<file path="config.mk">
export PLATFORM = asap7
export DESIGN_NAME = char_pwm_gen
export DESIGN_NICKNAME = d
export VERILOG_FILES = /design/src/rtl/char_pwm_gen.sv
export SDC_FILE = /design/constraint.sdc
export NUM_CORES = 1
export LEC_CHECK = 0
export BUFFER_PORTS_ARGS = -buffer_cell BUFx4_ASAP7_75t_R
export CAP_MARGIN = 25
export CELL_PAD_IN_SITES_DETAIL_PLACEMENT = 1
export CELL_PAD_IN_SITES_GLOBAL_PLACEMENT = 1
export CORE_AREA = 1 1 10.9 11.1
export CORNER = WC
export CTS_CLUSTER_DIAMETER = 25
export DETAILED_ROUTE_END_ITERATION = 8
export DIE_AREA = 0 0 11.9 12.1
export GPL_ROUTABILITY_DRIVEN = 1
export PLACE_DENSITY = 0.8
export SYNTH_ARGS = -nofsm -noshare
export SYNTH_HDL_FRONTEND = slang
export SYNTH_SLANG_ARGS = --single-unit
</file>
<file path="constraint.sdc">
# times in ps, capacitances in fF
create_clock -name S_AXI_ACLK -period 720 [get_ports S_AXI_ACLK]
set_input_delay 108 -clock S_AXI_ACLK [delete_from_list [all_inputs] [get_ports S_AXI_ACLK]]
set_output_delay 108 -clock S_AXI_ACLK [all_outputs]
set_load 0.5 [all_outputs]
</file>
<file path="src/rtl/char_pwm_gen.sv">
// Character-pattern PWM driver for the pixel ASIC inputs and board LEDs.
// A prescaled tick steps a 16-step PWM frame; character changes take effect only at frame wrap.
module char_pwm_gen #(
    parameter int unsigned C_S_AXI_ACLK_FREQ_HZ = 100000000,
    parameter int unsigned FAST_DIV             = 1000,
    parameter int unsigned DUTY                 = 8
) (
    input  logic        S_AXI_ACLK,
    input  logic        Local_Reset,
    input  logic [1:0]  char_select,
    input  logic [15:0] direct_ctrl,
    input  logic [31:0] debug,
    input  logic [1:0]  network_output,
    output logic [15:0] digit_out,
    output logic [3:0]  led_out,
    output logic        frame_start
);
    localparam int unsigned MAX_DIV = (C_S_AXI_ACLK_FREQ_HZ > FAST_DIV) ? C_S_AXI_ACLK_FREQ_HZ : FAST_DIV;
    localparam int unsigned PRE_W   = (MAX_DIV > 2) ? $clog2(MAX_DIV) : 1;

    localparam logic [PRE_W-1:0] SLOW_LAST = PRE_W'(C_S_AXI_ACLK_FREQ_HZ - 1);
    localparam logic [PRE_W-1:0] FAST_LAST = PRE_W'(FAST_DIV - 1);
    localparam logic [4:0]       DUTY_W    = 5'(DUTY);

    localparam logic [0:0] S_IDLE = 1'b0;
    localparam logic [0:0] S_RUN  = 1'b1;

    logic [0:0]       state_q, state_d;
    logic [PRE_W-1:0] pre_q, pre_d;
    logic [3:0]       pwm_q, pwm_d;
    logic [1:0]       char_q, char_d;
    logic             rate_q;
    logic [15:0]      digit_q, digit_d;
    logic [3:0]       led_q, led_d;
    logic             frame_q, frame_d;

    logic             rate_chg;
    logic             tick;
    logic             pwm_on;
    logic [PRE_W-1:0] pre_last;
    logic [15:0]      pattern;
    logic             unused_debug;

    assign unused_debug = ^debug[31:5];

    assign rate_chg = (debug[3] != rate_q);
    assign pre_last = debug[3] ? SLOW_LAST : FAST_LAST;
    // A rate change suppresses the tick so the clear always wins over a wrap.
    assign tick     = (state_q == S_RUN) && !rate_chg && (pre_q == pre_last);
    assign pwm_on   = ({1'b0, pwm_q} < DUTY_W);

    always_comb begin
        pattern = 16'h9669;
        case (char_q)
            2'd1:    pattern = 16'hF99F;
            2'd2:    pattern = 16'h6FF6;
            2'd3:    pattern = 16'h8421;
            default: pattern = 16'h9669;
        endcase
    end

    always_comb begin
        state_d = state_q;
        pre_d   = pre_q;
        pwm_d   = pwm_q;
        char_d  = char_q;
        frame_d = 1'b0;
        digit_d = 16'h0000;
        led_d   = 4'h0;

        case (state_q)
            S_IDLE: begin
                pre_d = '0;
                pwm_d = '0;
                if (debug[4]) begin
                    state_d = S_RUN;
                    char_d  = char_select;
                end
            end
            default: begin
                if (!debug[4]) begin
                    state_d = S_IDLE;
                end
                if (rate_chg) begin
                    pre_d = '0;
                    pwm_d = '0;
                end else if (tick) begin
                    pre_d = '0;
                    pwm_d = pwm_q + 4'd1;
                    if (pwm_q == 4'hF) begin
                        frame_d = 1'b1;
                        char_d  = char_select;
                    end
                end else begin
                    pre_d = pre_q + PRE_W'(1);
                end
            end
        endcase

        if (debug[2]) begin
            digit_d = direct_ctrl;
        end else if (state_q == S_RUN) begin
            digit_d = pattern & {16{pwm_on}};
        end

        if (debug[1]) begin
            led_d = direct_ctrl[3:0];
        end else if (debug[0]) begin
            led_d = {pwm_on, (state_q == S_RUN), char_q};
        end else begin
            led_d = {2'b00, network_output};
        end
    end

    always_ff @(posedge S_AXI_ACLK or posedge Local_Reset) begin
        if (Local_Reset) begin
            state_q <= S_IDLE;
            pre_q   <= '0;
            pwm_q   <= '0;
            char_q  <= '0;
            rate_q  <= 1'b0;
            digit_q <= '0;
            led_q   <= '0;
            frame_q <= 1'b0;
        end else begin
            state_q <= state_d;
            pre_q   <= pre_d;
            pwm_q   <= pwm_d;
            char_q  <= char_d;
            rate_q  <= debug[3];
            digit_q <= digit_d;
            led_q   <= led_d;
            frame_q <= frame_d;
        end
    end

    assign digit_out   = digit_q;
    assign led_out     = led_q;
    assign frame_start = frame_q;
endmodule

</file>
<file path="asap7_excerpts/config.mk">
# From asap7/config.mk (excerpt)
# The design's config.mk overrides what is set with ?=.
export DONT_USE_CELLS          = *x1p*_ASAP7* *xp*_ASAP7*
export DONT_USE_CELLS          += SDF* ICG*
export PLACE_DENSITY ?= 0.60
export MIN_ROUTING_LAYER       ?= M2
export MIN_CLK_ROUTING_LAYER   ?= M4
export MAX_ROUTING_LAYER       ?= M7
</file>
<file path="asap7_excerpts/tech.lef">
# From asap7/lef/asap7_tech_1x_201209.lef (excerpt)
LAYER M2
  TYPE ROUTING ;
  DIRECTION HORIZONTAL ;
  WIDTH 0.018 ;
  PITCH 0.045 0.036 ;
END M2
LAYER M3
  TYPE ROUTING ;
  DIRECTION VERTICAL ;
  PITCH 0.036 ;
  WIDTH 0.018 ;
END M3
LAYER M4
  TYPE ROUTING ;
  DIRECTION HORIZONTAL ;
  PITCH 0.048 ;
  WIDTH 0.024 ;
END M4
LAYER M5
  TYPE ROUTING ;
  DIRECTION VERTICAL ;
  PITCH 0.048 ;
  WIDTH 0.024 ;
END M5
LAYER M6
  TYPE ROUTING ;
  DIRECTION HORIZONTAL ;
  PITCH 0.064 ;
  WIDTH 0.032 ;
END M6
LAYER M7
  TYPE ROUTING ;
  DIRECTION VERTICAL ;
  PITCH 0.064 ;
  WIDTH 0.032 ;
  TYPE ROUTING ;
  DIRECTION VERTICAL ;
END M7
# From asap7/lef/asap7sc7p5t_28_R_1x_220121a.lef (excerpt)
SITE asap7sc7p5t
  CLASS CORE ;
  SIZE 0.054 BY 0.270 ;
END asap7sc7p5t
</file>
<file path="asap7_excerpts/setRC.tcl">
# From asap7/setRC.tcl (excerpt)
# Resistance in kohm and capacitance in fF, per um of wire. Final timing uses extracted values instead.
set_layer_rc -layer M2 -resistance 4.62311E-02 -capacitance 1.84542E-01
set_layer_rc -layer M3 -resistance 3.63251E-02 -capacitance 1.53955E-01
set_layer_rc -layer M4 -resistance 2.03083E-02 -capacitance 1.89434E-01
set_layer_rc -layer M5 -resistance 1.93005E-02 -capacitance 1.71593E-01
set_layer_rc -layer M6 -resistance 1.18619E-02 -capacitance 1.76146E-01
set_layer_rc -layer M7 -resistance 1.25311E-02 -capacitance 1.47030E-01
set_wire_rc -signal -resistance 3.23151E-02 -capacitance 1.73323E-01
set_wire_rc -clock -resistance 5.13971E-02 -capacitance 1.44549E-01
</file>
<file path="asap7_excerpts/cells.lib">
/* Excerpt of the cell library that the flow read, with its values unchanged. Cells: for some kinds
   of gate, the type with the most instances after synthesis. It also covers part of the worst setup
   path after synthesis. Delay tables are given for some arcs of that path, cut to the rows and
   columns near its slews and loads. All files have the units and conditions of the first. Other
   cells, attributes and tables are omitted. */
/* asap7/lib/NLDM/asap7sc7p5t_AO_RVT_SS_nldm_211120.lib.gz */
library (asap7sc7p5t_AO_RVT_SS_nldm_211120) {
  delay_model : table_lookup;
  capacitive_load_unit (1,ff);
  leakage_power_unit : "1pW";
  time_unit : "1ps";
  voltage_unit : "1V";
  input_threshold_pct_fall : 50;
  input_threshold_pct_rise : 50;
  nom_temperature : 100;
  nom_voltage : 0.63;
  output_threshold_pct_fall : 50;
  output_threshold_pct_rise : 50;
  slew_lower_threshold_pct_fall : 10;
  slew_lower_threshold_pct_rise : 10;
  slew_upper_threshold_pct_fall : 90;
  slew_upper_threshold_pct_rise : 90;
  operating_conditions (PVT_0P63V_100C) {
    process : 1;
    temperature : 100;
    voltage : 0.63;
  }
  cell (AO21x1_ASAP7_75t_R) {
    area : 0.08748;
    leakage_power () {
      value : 1595.57;
    }
    pin (Y) {
      direction : output;
      function : "(A1 * A2) + (B)";
    }
    pin (A1) {
      direction : input;
      capacitance : 0.514506;
    }
    pin (A2) {
      direction : input;
      capacitance : 0.528252;
    }
    pin (B) {
      direction : input;
      capacitance : 0.529141;
    }
  }
}
/* asap7/lib/NLDM/asap7sc7p5t_INVBUF_RVT_SS_nldm_220122.lib.gz */
library (asap7sc7p5t_INVBUF_RVT_SS_nldm_211120) {
  lu_table_template (delay_template_7x7_x1) {
    variable_1 : input_net_transition;
    variable_2 : total_output_net_capacitance;
  }
  cell (BUFx6f_ASAP7_75t_R) {
    area : 0.1458;
    pin (Y) {
      direction : output;
      function : "A";
      timing () {
        related_pin : "A";
        timing_sense : positive_unate;
        timing_type : combinational;
        cell_fall (delay_template_7x7_x1) {
          index_1 ("20, 40, 80");
          index_2 ("2.88, 5.76");
          values ( \
            "28.8082, 32.1925", \
            "35.6888, 39.0962", \
            "45.8207, 49.4843" \
          );
        }
      }
    }
    pin (A) {
      direction : input;
      capacitance : 1.11924;
    }
  }
  cell (INVx1_ASAP7_75t_R) {
    area : 0.04374;
    leakage_power () {
      value : 707.158;
    }
    pin (Y) {
      direction : output;
      function : "!A";
    }
    pin (A) {
      direction : input;
      capacitance : 0.578766;
    }
  }
}
/* asap7/lib/NLDM/asap7sc7p5t_SEQ_RVT_SS_nldm_220123.lib */
library (asap7sc7p5t_SEQ_RVT_SS_nldm_220123) {
  lu_table_template (delay_template_7x7) {
    variable_1 : input_net_transition;
    variable_2 : total_output_net_capacitance;
  }
  cell (DFFASRHQNx1_ASAP7_75t_R) {
    area : 0.37908;
    leakage_power () {
      value : 4004.39;
    }
    pin (QN) {
      direction : output;
      function : "IQN";
      timing () {
        related_pin : "CLK";
        timing_sense : non_unate;
        timing_type : rising_edge;
        cell_fall (delay_template_7x7) {
          index_1 ("5, 10");
          index_2 ("2.88, 5.76");
          values ( \
            "103.894, 124.444", \
            "105.75, 126.286" \
          );
        }
      }
    }
    pin (CLK) {
      direction : input;
      capacitance : 0.433982;
    }
    pin (D) {
      direction : input;
      capacitance : 0.527811;
    }
    pin (RESETN) {
      direction : input;
      capacitance : 0.704025;
    }
    pin (SETN) {
      direction : input;
      capacitance : 1.02641;
    }
    ff (IQN,IQNN) {
      clear : "!SETN";
      clocked_on : "CLK";
      next_state : "!D";
      preset : "!RESETN";
    }
  }
}
/* asap7/lib/NLDM/asap7sc7p5t_SIMPLE_RVT_SS_nldm_211120.lib.gz */
library (asap7sc7p5t_SIMPLE_RVT_SS_nldm_211120) {
  lu_table_template (delay_template_7x7_x1) {
    variable_1 : input_net_transition;
    variable_2 : total_output_net_capacitance;
  }
  cell (AND2x2_ASAP7_75t_R) {
    area : 0.08748;
    pin (Y) {
      direction : output;
      function : "(A * B)";
      timing () {
        related_pin : "B";
        timing_sense : positive_unate;
        timing_type : combinational;
        cell_rise (delay_template_7x7_x1) {
          index_1 ("10, 20");
          index_2 ("1.44, 2.88, 5.76");
          values ( \
            "29.6422, 35.3243, 45.3045", \
            "32.8624, 38.5289, 48.544" \
          );
        }
      }
    }
    pin (A) {
      direction : input;
      capacitance : 0.447496;
    }
    pin (B) {
      direction : input;
      capacitance : 0.490388;
    }
  }
  cell (AND3x1_ASAP7_75t_R) {
    area : 0.08748;
    leakage_power () {
      value : 1507.8;
    }
    pin (Y) {
      direction : output;
      function : "(A * B * C)";
    }
    pin (A) {
      direction : input;
      capacitance : 0.548668;
    }
    pin (B) {
      direction : input;
      capacitance : 0.511133;
    }
    pin (C) {
      direction : input;
      capacitance : 0.510343;
    }
  }
  cell (OR3x1_ASAP7_75t_R) {
    area : 0.08748;
    pin (Y) {
      direction : output;
      function : "(A) + (B) + (C)";
      timing () {
        related_pin : "C";
        timing_sense : positive_unate;
        timing_type : combinational;
        cell_fall (delay_template_7x7_x1) {
          index_1 ("10, 20");
          index_2 ("0.72, 1.44, 2.88, 5.76");
          values ( \
            "44.2832, 49.8127, 58.8612, 74.3498", \
            "46.2898, 51.8108, 60.8392, 76.32" \
          );
        }
      }
    }
    pin (A) {
      direction : input;
      capacitance : 0.549179;
    }
    pin (B) {
      direction : input;
      capacitance : 0.510903;
    }
    pin (C) {
      direction : input;
      capacitance : 0.511424;
    }
  }
}
</file>
---- Cells and area after synthesis, for the excerpt's cell types ----
cells by type
  cell              count  area (um^2)
  DFFASRHQNx1       56     21.228
  INVx1             39     1.706
  AND3x1            24     2.100
  AO21x1            24     2.100
  OR3x1             16     1.400
  AND2x2            15     1.312
  BUFx6f            3      0.437
  other types (26)  95     10.673
  all cells         272    40.955

---- Worst setup path after synthesis, arc by arc ----
Ideal clock, no wire load.
launch
  path type ............................... register to register
  clock arrival at the launching flip-flop .. 0.0 ps
arc by arc
  cell         arc        transitions   slew at the input (ps)  fanout  load capacitance (fF)  arc delay (ps)
  DFFASRHQNx1  CLK to QN  rise to fall  0.0                     5       3.55                   106.8
  OR5x1        D to Y     fall to fall  66.4                    1       1.12                   83.6
  BUFx6f       A to Y     fall to fall  31.0                    8       4.49                   34.5
  OR3x1        B to Y     fall to fall  15.3                    1       1.12                   47.7
  BUFx6f       A to Y     fall to fall  23.0                    8       5.46                   32.9
  OR2x6        A to Y     fall to fall  16.6                    4       2.83                   41.5
  OR3x1        C to Y     fall to fall  18.0                    3       2.40                   57.4
  XOR2x2       B to Y     fall to rise  36.5                    1       0.49                   54.8
  AND2x2       B to Y     rise to rise  14.4                    1       0.53                   27.5
end of the path
  arrival time ............................ 486.7 ps
  required time ........................... 686.1 ps
  setup slack ............................. 199.4 ps

==> flow_metrics.tcl <==
set metrics [dict create \
    power_switching_w 0.0000311 \
    diodes 0 \
    cts_buffers 5 \
    peakVddDrop_v 0.000770 \
    cp-end-kind "flop" \
    grt_pass1_wl_um 1260 \
    cts_max_level 2 \
    internal-power_w 0.0000722 \
    fin_total_pwr_w 0.000104 \
    wirelength_um 767 \
    holdWs_ps 20.3 \
    dr.first_iter.drc_count 81 \
    combinationalPowerShare_pct 19.8 \
    leakage_nw 480 \
    die_h_um 12.1 \
    cp_max_fo 8 \
    outcome "finished clean" \
    top_layer_used "M5" \
    hp-class "in2reg" \
    switching_share_pct 30.0 \
    wl_m2_um 301 \
    grt_pass1_vias 2686 \
    slowest_stage "DFFASRHQNx1" \
    ys_seq_area_share_pct 51.8 \
    cts-root-buf "BUFx2" \
    fp.dieW_um 11.9 \
    cp-start-kind "flop" \
    hp-start "debug[4]" \
    synthArstFlopShare_pct 100 \
    ios 75 \
    max_freq_ghz 1.74 \
    crit_arrival_ps 637 \
    synthToLayoutAreaGrowth_pct 22.8 \
    finalWeightedCongestion 0.503 \
    ys.flop_type "DFFASRHQNx1" \
    post-route-util_pct 51.2 \
    critical_path.startpoint "pre_q[3]" \
    synth.most_common_cell "DFFASRHQNx1" \
    cts_tree "built" \
    finalNetCount 428 \
    coreArea_um2 98.2 \
    rr_startpoint "pre_q[3]" \
    vias_per_cell 6.05 \
    hold_buffers 0 \
    port_buffers 47 \
    drv_slew 0 \
    synth_area_per_cell_um2 0.151 \
    cts.sinks 56 \
    via_count 2718 \
    slew_headroom_pct 22.9 \
    cts.clk_slew.worst_paths_ps 71 \
    cts_setup_buffers 0 \
    yosysWarnings 1 \
    pwr-share-clk_pct 30.7 \
    first_pass_iters 2 \
    max-cap-violations 0 \
    synth_cell_types 33 \
    setup_viol 0 \
    start_util_pct 41.7 \
    period_share_pct 79.8 \
    grt_remaining_overflow 0 \
    cp.required_ps 783 \
    finalClockSkew_ps 11.1 \
    ys_top_cells_by_area "DFFASRHQNx1 52%, AND3x1 5.1%, AO21x1 5.1%, NAND2x1 4.7%, INVx1 4.2%" \
    synth_top_cells_by_count "56 x DFFASRHQNx1, 39 x INVx1, 24 x AND3x1, 24 x AO21x1, 22 x NAND2x1" \
    slowest_delay_ps 135 \
    drc 0 \
    rows 37 \
    whs_path_depth 1 \
    groute.usage.overall_pct 6.76 \
    finalNonFillerCells 449 \
    ant_nets 0 \
    wl_m3_um 391 \
    cp_common_cell "OR3x1" \
    numPlacedInstances 441 \
    post-synth-top-area-fraction_pct 51.8 \
    seqPwrFrac_pct 49.5 \
    wire_per_inst_um 1.71 \
    die_area_um2 144 \
    synth.ff_latch_count 56 \
    power_density_mw_per_mm2 2060 \
    path_cells "OR5x1, OR3x1, OR2x6, OR3x1, XOR2x2, AND2x2" \
    rr_worst_depth 6 \
    rsz0062_at_grt "no" \
    clk_latency_ps 87 \
    finalCriticalPeriod_ps 575 \
    synth_top_area_cell "DFFASRHQNx1" \
    grt_max_degree 39 \
    dp_hpwl_um 591 \
    finalHoldViolCount 0 \
    cts_resized 0 \
    wl_m4_um 60 \
    criticalPathCategory "reg2reg" \
    synthCells 272 \
    netlist_area_um2 41.0 \
    clockBufferDepth 2 \
    drive_gt1_share_pct 27.2 \
    finalSetupTns_ps 0 \
    worstMarginPinSlew_ps 247 \
]
[metal layers]
metal / vias up / GRT usage [%]
M6: 0 / 0
M3: 106 / 14.2
M1: 1057 / -
M7: - / 0
M5: 0 / 1.62
M2: 1543 / 15.2
M4: 12 / 1.94
[final timing paths]
check	end	slack, ps
setup reg to reg	pre_q[22]	145
hold reg to reg	pre_q[7]	104
min in group asynchronous	pre_q[24]	83
setup / recovery	pre_q[22]	145
max in group asynchronous	pre_q[7]	465
hold / removal	state_q	20
[registers in the layout (all words and copies together), names as in the netlist]
signal / cells
pwm_q: 4
digit_out: 16
led_out: 4
rate_q: 1
pre_q: 27
char_q: 2
state_q: 1
frame_start: 1
[worst max-delay path: cells and delay by family, from the launching register on]
family	cells	cell delay [ps]
XOR/XNOR	1	57
flip-flops	1	135
AND/OR/NAND/NOR	5	358
[layout make-up]
type | count | area, µm²
inverter | 39 | 1.72
multi-input combinational | 168 | 17.2
tie | 56 | 2.45
sequential | 56 | 21.2
fill | 685 | 47.9
timing repair buffer | 48 | 4.87
clock buffer | 8 | 0.685
tap | 74 | 2.16
[metrics by stage]
step | instance area, µm² | setup slack, ps
final | 50.3 | 145
after global routing | 50.3 | 135
after floorplan | 43.4 | 199
after CTS | 50.3 | 148
after detailed placement | 49.6 | 160
after global placement | 49.6 | 162
[cell usage in the layout (no fill, tap or decap)]
cell type	instances
OR3x1	16
TIEHIx1	56
AND2x4	1
OR5x2	1
AND3x1	24
AO22x1	5
XNOR2x1	2
NAND2x1	22
AO32x1	1
OR4x2	2
XOR2x2	4
XNOR2x2	5
NAND3x1	2
OR4x1	7
OAI21x1	5
AOI211x1	2
OR2x6	1
NOR2x1	4
AND2x2	15
OA22x2	1
BUFx2	8
AO221x1	1
DFFASRHQNx1	56
AOI21x1	1
OR2x2	4
BUFx4	47
AO21x1	24
OA211x2	1
BUFx8	1
OA21x2	6
INVx1	38
OR2x4	4
OR5x1	6
INVx2	1
AND5x1	1
[cells by family after synthesis]
group	after synthesis	synth area share, %
simple gates	110	25.5
flops	56	51.8
buf+inv	47	6.12
compound gates	47	12.1
xor+xnor	11	4.38
other cells	1	0.107
[power groups by stage]
stage | registers (W) | clock network, W | logic [W]
2_1_floorplan | 0.0000528 | 0 | 0.0000118
3_3_place_gp | 0.0000529 | 0 | 0.0000204
3_5_place_dp | 0.0000530 | 0 | 0.0000207
4_1_cts | 0.0000515 | 0.0000326 | 0.0000208
5_1_grt | 0.0000516 | 0.0000346 | 0.0000220
6_report | 0.0000514 | 0.0000319 | 0.0000206
Note: power is estimated with default switching activity, not from simulation.
